File: src/rtl/z_core_pkg.sv
// Shared RV32I constants and types for the z_core encoder and decoder.
package z_core_pkg;

   typedef enum logic [2:0] {
      FMT_R = 3'd0,
      FMT_I = 3'd1,
      FMT_S = 3'd2,
      FMT_B = 3'd3,
      FMT_U = 3'd4,
      FMT_J = 3'd5
   } fmt_e;

   localparam logic [6:0] OP_LUI    = 7'h37;
   localparam logic [6:0] OP_JAL    = 7'h6F;
   localparam logic [6:0] OP_BRANCH = 7'h63;
   localparam logic [6:0] OP_STORE  = 7'h23;
   localparam logic [6:0] OP_IMM    = 7'h13;

   typedef struct packed {
      logic [31:0] inst;
      logic        err;
   } enc_entry_t;

endpackage

File: src/rtl/z_core_inst_encoder_if.sv
// Field-bundle input and packed-word output handshakes of the instruction encoder.
interface z_core_inst_encoder_if;

   logic        in_valid;
   logic        in_ready;
   logic [2:0]  in_fmt;
   logic [6:0]  in_op;
   logic [4:0]  in_rd;
   logic [4:0]  in_rs1;
   logic [4:0]  in_rs2;
   logic [2:0]  in_funct3;
   logic [6:0]  in_funct7;
   logic [31:0] in_imm;
   logic        out_valid;
   logic        out_ready;
   logic [31:0] out_inst;
   logic        out_err;

   // Encoder side.
   modport slave (
      input  in_valid, in_fmt, in_op, in_rd, in_rs1, in_rs2,
             in_funct3, in_funct7, in_imm, out_ready,
      output in_ready, out_valid, out_inst, out_err
   );

   // Producer / consumer side.
   modport master (
      output in_valid, in_fmt, in_op, in_rd, in_rs1, in_rs2,
             in_funct3, in_funct7, in_imm, out_ready,
      input  in_ready, out_valid, out_inst, out_err
   );

endinterface

File: src/rtl/z_core_enc_pack.sv
// Combinational RV32I field packer; immediate range check enabled by Z_ENC_RANGE_CHECK_EN.
module z_core_enc_pack
   import z_core_pkg::*;
(
   input  logic [2:0]  fmt,
   input  logic [6:0]  op,
   input  logic [4:0]  rd,
   input  logic [4:0]  rs1,
   input  logic [4:0]  rs2,
   input  logic [2:0]  funct3,
   input  logic [6:0]  funct7,
   input  logic [31:0] imm,
   output logic [31:0] inst,
   output logic        err
);

   // NOTE: every always_comb output gets a default first so no path infers a latch.
   always_comb begin
      inst = '0;
      case (fmt)
         FMT_R:   inst = {funct7, rs2, rs1, funct3, rd, op};
         FMT_I:   inst = {imm[11:0], rs1, funct3, rd, op};
         FMT_S:   inst = {imm[11:5], rs2, rs1, funct3, imm[4:0], op};
         FMT_B:   inst = {imm[12], imm[10:5], rs2, rs1, funct3, imm[4:1], imm[11], op};
         FMT_U:   inst = {imm[31:12], rd, op};
         FMT_J:   inst = {imm[20], imm[10:1], imm[11], imm[19:12], rd, op};
         default: inst = '0;
      endcase
   end

`ifdef Z_ENC_RANGE_CHECK_EN
   logic signed [31:0] simm;
   assign simm = imm;

   // Flag words whose immediate does not survive truncation into the field.
   always_comb begin
      err = 1'b0;
      case (fmt)
         FMT_R:        err = 1'b0;
         FMT_I, FMT_S: err = (simm < -32'sd2048) || (simm > 32'sd2047);
         FMT_B:        err = (simm < -32'sd4096) || (simm > 32'sd4094) || imm[0];
         FMT_J:        err = (simm < -32'sd1048576) || (simm > 32'sd1048574) || imm[0];
         FMT_U:        err = (imm[11:0] != 12'd0);
         default:      err = 1'b1;
      endcase
   end
`else
   assign err = 1'b0;
`endif

endmodule

File: src/rtl/z_core_inst_encoder.sv
// Streaming RV32I encoder: packer feeding a 2-entry output FIFO and a delivered-word counter.
// Optional immediate range checking is enabled by defining Z_ENC_RANGE_CHECK_EN.
module z_core_inst_encoder
   import z_core_pkg::*;
#(
   parameter int DEPTH = 2
) (
   input  logic                  clk,
   input  logic                  rst,
   z_core_inst_encoder_if.slave  bus,
   output logic [15:0]           enc_count
);

   localparam logic [1:0] FULL = 2'(DEPTH);

   enc_entry_t  mem [2];
   enc_entry_t  new_entry;
   enc_entry_t  head;
   logic        wr_ptr;
   logic        rd_ptr;
   logic [1:0]  count;
   logic        push;
   logic        pop;

   z_core_enc_pack u_pack (
      .fmt    (bus.in_fmt),
      .op     (bus.in_op),
      .rd     (bus.in_rd),
      .rs1    (bus.in_rs1),
      .rs2    (bus.in_rs2),
      .funct3 (bus.in_funct3),
      .funct7 (bus.in_funct7),
      .imm    (bus.in_imm),
      .inst   (new_entry.inst),
      .err    (new_entry.err)
   );

   assign bus.in_ready  = (count != FULL);
   assign bus.out_valid = (count != 2'd0);
   assign push          = bus.in_valid && bus.in_ready;
   assign pop           = bus.out_valid && bus.out_ready;

   // Storage is not reset, so the head is masked while empty to give zero outputs after reset.
   assign head         = mem[rd_ptr];
   assign bus.out_inst = bus.out_valid ? head.inst : 32'd0;
   assign bus.out_err  = bus.out_valid ? head.err  : 1'b0;

   // NOTE: sequential state uses non-blocking assignments so every flop samples pre-edge values.
   always_ff @(posedge clk or posedge rst) begin
      if (rst) begin
         wr_ptr    <= 1'b0;
         rd_ptr    <= 1'b0;
         count     <= 2'd0;
         enc_count <= 16'd0;
      end else begin
         if (push) wr_ptr <= ~wr_ptr;
         if (pop) begin
            rd_ptr    <= ~rd_ptr;
            enc_count <= enc_count + 16'd1;
         end
         case ({push, pop})
            2'b10:   count <= count + 2'd1;
            2'b01:   count <= count - 2'd1;
            default: count <= count;
         endcase
      end
   end

   // NOTE: the data array has no reset; validity is tracked by count, which is reset.
   always_ff @(posedge clk) begin
      if (push) mem[wr_ptr] <= new_entry;
   end

endmodule

File: src/flat_wrapper.sv
// flat-port wrapper written by rule: the top's interface ports become plain ports
module z_core_inst_encoder_flat import z_core_pkg::*;
#(
   parameter int DEPTH = 2
)
  (clk, rst, enc_count, bus_in_valid, bus_in_fmt, bus_in_op, bus_in_rd, bus_in_rs1, bus_in_rs2, bus_in_funct3, bus_in_funct7, bus_in_imm, bus_out_ready, bus_in_ready, bus_out_valid, bus_out_inst, bus_out_err);
  z_core_inst_encoder_if bus_i ();
  input  logic clk;
  input  logic rst;
  output logic [15:0] enc_count;
  input wire logic [$bits(bus_i.in_valid)-1:0] bus_in_valid;
  input wire logic [$bits(bus_i.in_fmt)-1:0] bus_in_fmt;
  input wire logic [$bits(bus_i.in_op)-1:0] bus_in_op;
  input wire logic [$bits(bus_i.in_rd)-1:0] bus_in_rd;
  input wire logic [$bits(bus_i.in_rs1)-1:0] bus_in_rs1;
  input wire logic [$bits(bus_i.in_rs2)-1:0] bus_in_rs2;
  input wire logic [$bits(bus_i.in_funct3)-1:0] bus_in_funct3;
  input wire logic [$bits(bus_i.in_funct7)-1:0] bus_in_funct7;
  input wire logic [$bits(bus_i.in_imm)-1:0] bus_in_imm;
  input wire logic [$bits(bus_i.out_ready)-1:0] bus_out_ready;
  output wire logic [$bits(bus_i.in_ready)-1:0] bus_in_ready;
  output wire logic [$bits(bus_i.out_valid)-1:0] bus_out_valid;
  output wire logic [$bits(bus_i.out_inst)-1:0] bus_out_inst;
  output wire logic [$bits(bus_i.out_err)-1:0] bus_out_err;
  assign bus_i.in_valid = bus_in_valid;
  assign bus_i.in_fmt = bus_in_fmt;
  assign bus_i.in_op = bus_in_op;
  assign bus_i.in_rd = bus_in_rd;
  assign bus_i.in_rs1 = bus_in_rs1;
  assign bus_i.in_rs2 = bus_in_rs2;
  assign bus_i.in_funct3 = bus_in_funct3;
  assign bus_i.in_funct7 = bus_in_funct7;
  assign bus_i.in_imm = bus_in_imm;
  assign bus_i.out_ready = bus_out_ready;
  assign bus_in_ready = bus_i.in_ready;
  assign bus_out_valid = bus_i.out_valid;
  assign bus_out_inst = bus_i.out_inst;
  assign bus_out_err = bus_i.out_err;
  z_core_inst_encoder #(.DEPTH(DEPTH)) u_core (.clk(clk), .rst(rst), .bus(bus_i), .enc_count(enc_count));
endmodule
File: config.mk
export PLATFORM = asap7
export DESIGN_NAME = z_core_inst_encoder_flat
export DESIGN_NICKNAME = d
export VERILOG_FILES = /design/src/rtl/z_core_pkg.sv /design/src/rtl/z_core_inst_encoder_if.sv /design/src/rtl/z_core_enc_pack.sv /design/src/rtl/z_core_inst_encoder.sv /design/src/flat_wrapper.sv
export SDC_FILE = /design/constraint.sdc
export NUM_CORES = 1
export LEC_CHECK = 0
export BUFFER_PORTS_ARGS = -buffer_cell BUFx2_ASAP7_75t_R
export CORE_MARGIN = 1
export CORE_UTILIZATION = 40
export CORNER = TC
export CTS_BUF_LIST = BUFx2_ASAP7_75t_R BUFx4_ASAP7_75t_R BUFx8_ASAP7_75t_R
export DETAILED_ROUTE_END_ITERATION = 6
export HOLD_SLACK_MARGIN = 10.0
export PLACE_DENSITY_LB_ADDON = 0.08
export REMOVE_ABC_BUFFERS = 1
export SYNTH_ARGS = -nofsm -noshare
export SYNTH_HDL_FRONTEND = slang
export SYNTH_SLANG_ARGS = --single-unit
export TNS_END_PERCENT = 20
File: constraint.sdc
# times in ps, capacitances in fF
create_clock -name clk -period 250 [get_ports clk]
set_input_delay 25 -clock clk [delete_from_list [all_inputs] [get_ports clk]]
set_output_delay 25 -clock clk [all_outputs]
set_load 5 [all_outputs]
==> impl_metrics.py, run 1 <==
metrics = {
    "status": {
        "outcome": "finished with violations",
        "violations": "negative setup slack",
    },
    "sta": {
        "hold_viol": 0,
        "rsz0062_at_grt": "true",
        "maxSlewViolCount": 0,
        "setup_slack_ps": -43.3,
        "post-route-min-period_ps": 293,
        "holdWs_ps": 13.5,
        "worst_clock_skew_ps": 4.79,
        "period_share_pct": 117,
        "fin_setup_tns_ps": -1336,
        "worst_slew_pin_slew_ps": 176,
        "relSlewSlack_pct": 45.1,
        "setup_viol_count_final": 39,
        "max_freq_ghz": 3.41,
    },
    "logic_synthesis": {
        "ys_ff_latch": 84,
        "synthArstFlopShare_pct": 23.8,
        "ys.flop_type": "DFFHQNx1",
        "yosys_warnings": 1,
        "synthDistinctLibCells": 30,
        "synth_top_cell_by_area": "DFFHQNx1",
        "synth_area_leaders": "DFFHQNx1 28%, NAND2x1 12%, DFFASRHQNx1 11%",
        "synth_top_area_share_pct": 28.0,
        "avgSynthCellArea_um2": 0.134,
        "synth-seq-area-share_pct": 39.4,
        "syn-cell-area_um2": 66.6,
        "postSynthCellCount": 497,
    },
    "grt": {
        "grt_usage_pct": 8.01,
        "grt_max_degree": 48,
        "grt_overflow_total": 0,
        "grt_pass1_wl_mm": 2.31,
        "grt_pass1_vias": 4883,
    },
    "detailed_routing": {
        "drt-pass1-iter-count": 4,
        "ant_nets": 0,
        "avgRoutedWirePerCell_um": 1.81,
        "drt_iter0_drc": 90,
        "drc_errors": 0,
        "wirelength_mm": 1.43,
        "routed_via_density": 6.35,
        "routed-via-count": 5033,
    },
    "setup_path": {
        "criticalPathCategory": "flip-flop to output port",
        "crit_required_ps": 225,
        "rr_startpoint": "u_core.enc_count[0]",
        "regToRegSetupSlack_ps": -21,
        "cp-start-kind": "flip-flop",
        "crit_path_end_kind": "output port",
        "cp_data_arrival_time_ps": 268,
        "reg2reg_depth": 5,
        "cp_max_fo": 47,
        "r2r-end": "u_core.enc_count[11]",
    },
    "layout": {
        "finalNetCount": 764,
        "fillers": 880,
        "layout_commonest_cell": "BUFx2",
        "final_layout_size_suffix_gt1_share_pct": 53.2,
        "multiInputGateArea_um2": 35.0,
        "utilization_pct": 53.7,
        "mostFrequentLayoutCells": "129 x BUFx2, 92 x NAND2x1, 64 x DFFHQNx1",
        "syn_to_final_growth_pct": 31.4,
        "diodes": 0,
        "register_area_um2": 26.2,
    },
    "run": {
        "maxCapViolCount": 0,
    },
    "power_and_ir_drop": {
        "power_mw": 2.89,
        "p_leak_nw": 69.4,
        "peakVddDrop_mv": 6.52,
        "pwr_density_cell_mw_per_mm2": 33000,
    },
    "min_path": {
        "min-delay-start": "bus_in_imm[11]",
        "hold_end": "u_core.mem[1][31]",
        "hp-class": "primary input to flip-flop",
        "hold_depth": 3,
    },
    "die": {
        "fp-row-count": 47,
        "fp.dieW_um": 14.9,
        "die_y_um": 14.9,
        "start_util_pct": 40.8,
        "core_um2": 163,
        "fp.dieArea_um2": 222,
        "ios": 122,
    },
    "place": {
        "dp_hpwl_mm": 1.06,
        "io_buffers": 120,
        "globalplace.congestion": 0.553,
    },
    "clock_network": {
        "clockRootBuffer": "BUFx4",
        "htreeDepth": 3,
        "cts_buffers": 9,
        "clockBufferDepth": 2,
        "cts_sinks": 84,
        "cts_tree": "built",
        "clk_latency_ps": 66,
        "clkTransAtPathRegs_ps": 26,
    },
}
[timing repair]
action | in CTS | in global routing
setup buffers | 2 | 0
pin swaps | 7 | 5
hold buffers | 41 | 0
gates cloned | 3 | 0
gates resized for setup | 118 | 1
endpoints found under the setup margin | 40 | 44
endpoints found under the hold margin | 72 | 0
[cells by family after synthesis]
logic type | share of synthesized area [%]
AO/OA/AOI/OAI | 27.9
XOR/XNOR | 4.64
buffers and inverters | 7.99
flip-flops | 39.4
other | 0.131
AND/OR/NAND/NOR | 19.9
[final cells by class]
cell class | instances | area share [%]
Timing Repair Buffer | 202 | 21.2
Clock buffer | 11 | 1.22
Multi-Input combinational cell | 317 | 40.0
Sequential cell | 84 | 30.0
Tap cell | 94 | 3.13
Inverter | 58 | 3.01
Clock inverter | 5 | 0.416
Tie cell | 21 | 1.05
[layer usage]
layer | wire length (µm) | vias up | GRT usage [%] | share of wire [%]
M7 | 0 | - | 0 | 0
M6 | 0 | 0 | 0 | 0
M5 | 69 | 0 | 3.23 | 4.8
M4 | 108 | 78 | 3.10 | 7.5
M3 | 655 | 220 | 14.9 | 46
M2 | 600 | 2702 | 18.1 | 42
M1 | - | 2033 | - | -
[through the flow]
step                      setup WS [ps]  std cells  cell area [µm²]
after CTS                         -42.6        792             87.5
final                             -43.3        792             87.5
after floorplan                    -111        480             64.6
after global routing              -51.6        792             87.5
after detailed placement          -18.0        730             79.7
after global placement            -15.0        730             79.7
[sequential cells by signal, indices dropped and copies added, names as in the netlist]
signal / cells
u_core.count: 2
u_core.enc_count: 16
u_core.mem: 64
u_core.rd_ptr: 1
u_core.wr_ptr: 1
[worst max path at each step]
stage | end | slack [ps] | start
after floorplan | bus_out_inst[0] | -111 | u_core.rd_ptr
after global placement | u_core.enc_count[11] | -15 | u_core.enc_count[3]
after detailed placement | u_core.enc_count[11] | -18 | u_core.enc_count[1]
after CTS | bus_out_inst[25] | -43 | u_core.count[1]
after global routing | bus_out_inst[25] | -52 | u_core.count[1]
final | bus_out_inst[11] | -43 | u_core.rd_ptr
[synthesized netlist by cell type, types with 2 or more instances]
cell type    instances
AND2x2              24
AND3x1              11
AO211x2              2
AO21x1              11
AO22x1              29
AO31x2              10
BUFx2               33
BUFx6f               2
DFFASRHQNx1         20
DFFHQNx1            64
INVx1               58
NAND2x1             93
OA211x2             33
OA21x2              56
OA31x2               5
OAI21x1              2
OR2x2                2
OR3x1                8
OR4x1                5
OR5x1                3
XNOR2x1              3
XNOR2x2             14
XOR2x2               2
[worst max-delay path, cell delays in order (launching register included)]
cell         delay (ps)
DFFASRHQNx1          68
BUFx6f               40
NAND2x1              27
OA211x2              32
BUFx6f               21
[power breakdown]
part / internal [mW] / switching [mW] / total [mW]
logic: 0.946 / 0.845 / 1.79
clock network: 0.0801 / 0.139 / 0.219
registers: 0.744 / 0.139 / 0.883
(Power assumes the default switching activity.)
==> run 2, diff against run 1 <==
ABC_AREA = 1   (was unset)
clock period = 330 ps   (was 250 ps; I/O delays follow)
==> run 2 against run 1 <==
Effect of this change:
- clock skew down 1.0 ps
- the run now ends clean
- global-route usage about the same
- flip-flop and latch count unchanged
- synthesized area up 2.7%
- largest cell class unchanged
- register-to-register slack better by 60 ps
- worst hold slack worse by 0.66 ps
- critical path type unchanged
- non-clock buffer count down 21
- total power down 38%
- via count down 1.6%
==> impl_metrics.py, run 2 <==
metrics = {
    "logic_synthesis": {
        "synth-seq-area-share_pct": 38.4,
        "postSynthCellCount": 523,
        "yosys_warnings": 1,
        "synth_compound_area_share_pct": 24.0,
        "synthArstFlopShare_pct": 23.8,
        "synth_comb_area_leader": "simple AND/OR/NAND/NOR gates",
        "synth_fa_ha_area_share_pct": 0,
        "synthSimpleGateAreaFrac_pct": 24.8,
        "avgSynthCellArea_um2": 0.131,
        "synth_top_area_share_pct": 27.3,
        "synth_top_cells_by_count": "64 x DFFHQNx1, 64 x INVx1, 51 x NAND2x1",
        "syn-cell-area_um2": 68.4,
        "ys_ff_latch": 84,
        "yosys.area_share.xor_xnor_pct": 3.28,
        "synth_area_leaders": "DFFHQNx1 27%, DFFASRHQNx1 11%, NAND2x1 6.5%",
        "synth_top_cell_by_area": "DFFHQNx1",
        "ys.flop_type": "DFFHQNx1",
        "synthDistinctLibCells": 35,
    },
    "setup_path": {
        "cp-start-kind": "flip-flop",
        "rr_startpoint": "u_core.count[1]",
        "crit_path_frequent_cell": "BUFx3",
        "cp_max_fo": 18,
        "crit_chain": "BUFx3 -> NAND2x1 -> BUFx3 -> OA211x2 -> BUFx2",
        "crit_path_end_kind": "output port",
        "reg2reg_depth": 7,
        "regToRegSetupSlack_ps": 39,
        "crit_required_ps": 297,
        "r2r-end": "u_core.mem[0][10]",
        "cp_data_arrival_time_ps": 280,
        "criticalPathCategory": "flip-flop to output port",
        "crit_family": "buffers and inverters",
        "path_buf_inv": 3,
        "slowest_stage": "DFFASRHQNx1",
        "max_stage_delay_ps": 63,
    },
    "sta": {
        "holdWs_ps": 12.8,
        "worst_slew_pin_slew_ps": 169,
        "relSlewSlack_pct": 47.2,
        "setup_viol_count_final": 0,
        "post-route-min-period_ps": 313,
        "worst_clock_skew_ps": 3.77,
        "period_share_pct": 94.9,
        "maxSlewViolCount": 0,
        "max_freq_ghz": 3.19,
        "hold_viol": 0,
        "rsz0062_at_grt": "false",
    },
    "layout": {
        "top_register": "u_core.mem",
        "mostFrequentLayoutCells": "173 x BUFx2, 64 x INVx1, 64 x DFFHQNx1",
        "top_regs": "u_core.mem (64), u_core.enc_count (16), u_core.count (2)",
        "final_layout_size_suffix_gt1_share_pct": 40.0,
        "finalNetCount": 772,
        "syn_to_final_growth_pct": 22.4,
        "largest_reg_flops": 64,
        "layout_commonest_cell": "BUFx2",
        "diodes": 0,
    },
    "grt": {
        "grt_overflow_total": 0,
        "grt_max_degree": 50,
        "grt_pass1_wl_mm": 2.34,
        "grt_usage_pct": 7.97,
        "grt_pass1_vias": 4927,
    },
    "die": {
        "ios": 122,
        "fp-row-count": 48,
        "core_um2": 169,
        "fp.dieW_um": 15.1,
        "start_util_pct": 40.6,
        "die_y_um": 15.1,
        "fp.dieArea_um2": 227,
    },
    "min_path": {
        "hold_depth": 4,
        "min-delay-start": "bus_in_imm[2]",
        "hp-class": "primary input to flip-flop",
        "hold_end": "u_core.mem[0][9]",
    },
    "detailed_routing": {
        "drt_iter0_drc": 97,
        "drt-m2-wl_um": 605,
        "drt-pass1-iter-count": 3,
        "avgRoutedWirePerCell_um": 1.81,
        "dr_wl_m4_um": 115,
        "wirelength_mm": 1.45,
        "routed_via_density": 6.18,
        "routed-via-count": 4952,
        "ant_nets": 0,
        "wl_m3_um": 674,
        "drc_errors": 0,
    },
    "power_and_ir_drop": {
        "peakVddDrop_mv": 4.64,
        "pwr_density_cell_mw_per_mm2": 21400,
        "power_mw": 1.79,
        "p_leak_nw": 64.1,
    },
    "clock_network": {
        "htreeDepth": 3,
        "clk_latency_ps": 63,
        "cts_buffers": 9,
        "clockRootBuffer": "BUFx4",
        "cts_tree": "built",
        "cts_sinks": 84,
        "clkTransAtPathRegs_ps": 24,
        "clockBufferDepth": 2,
    },
    "status": {
        "outcome": "complete, no violations",
    },
    "place": {
        "io_buffers": 120,
        "globalplace.congestion": 0.536,
        "dp_hpwl_mm": 1.09,
    },
    "run": {
        "maxCapViolCount": 0,
    },
}
run 2: changes by cell type after synthesis, moves of 12 or more:
| cell | previous run | this run |
|---|---|---|
| OA21x2 | 56 | 7 |
| NOR2x1 | 1 | 45 |
| NAND2x1 | 93 | 51 |
| AOI21x1 | 0 | 36 |
| AO22x1 | 29 | 0 |
| AND3x1 | 11 | 35 |
| AO21x1 | 11 | 31 |
| BUFx2 | 33 | 16 |
| OAI21x1 | 2 | 18 |
| XNOR2x2 | 14 | 1 |
| AOI22x1 | 0 | 12 |
run 2: cell type report:
type / instances / area (µm²)
clock inverters: 3 / 0.190
repair buffers: 181 / 13.6
multi-input cells: 335 / 35.7
fillers: 940 / 84.9
flip-flops and latches: 84 / 26.2
clock buffers: 12 / 1.14
tie cells: 21 / 0.919
inverters: 69 / 3.19
well taps: 96 / 2.80
run 2: power breakdown:
part	internal (mW)	switching (mW)
Clock	0.0608	0.0982
Combinational	0.412	0.583
Sequential	0.544	0.0912
run 2: worst max-delay path by stage:
stage                     from          endpoint  slack [ps]  cells after the start
3_3_place_gp   u_core.count[1]  u_core.mem[0][4]          47                      7
5_1_grt        u_core.count[0]  bus_out_inst[20]           2                      5
2_1_floorplan    u_core.rd_ptr   bus_out_inst[0]         -39                      1
6_report       u_core.count[0]  bus_out_inst[20]          17                      5
3_5_place_dp   u_core.count[1]  u_core.mem[0][4]          40                      7
4_1_cts        u_core.count[0]  bus_out_inst[20]         0.6                      5
run 2: worst min-delay path: stages:
cell and delay (ps):
BUFx2 18, AOI22x1 13, AND2x2 21, AOI21x1 7
run 2: logic make-up after synthesis:
| logic type | count (synthesis) |
|---|---|
| compound gates | 143 |
| simple gates | 178 |
| buf+inv | 102 |
| other cells | 2 |
| flops | 84 |
| xor+xnor | 14 |
run 2: repair_timing:
action / in CTS / in global routing
hold buffers: 45 / 5
setup endpoints to repair: 0 / 24
gates resized for setup: 0 / 0
endpoints found under the hold margin: 73 / 5
setup buffers: 0 / 1
run 2: metrics by stage:
stage / cells / area (µm²) / util (%) / worst slack [ps] / TNS [ps]
2_1_floorplan: 509 / 66.0 / - / -39.2 / -1751
3_3_place_gp: 735 / 78.7 / 46.6 / 46.9 / 0
3_5_place_dp: 735 / 78.7 / 46.6 / 40.4 / 0
4_1_cts: 795 / 83.3 / 49.4 / 0.642 / 0
5_1_grt: 801 / 83.7 / 49.6 / 2.06 / 0
6_report: 801 / 83.7 / 49.6 / 16.7 / 0
run 2: routing by layer:
layer / GRT usage [%] / share of wire [%] / vias to the layer above
M5: 2.77 / 3.9 / 0
M1: - / - / 2052
M2: 17.9 / 42 / 2610
M3: 15.4 / 46 / 220
M7: 0 / 0 / -
M6: 0 / 0 / 0
M4: 2.89 / 7.9 / 70
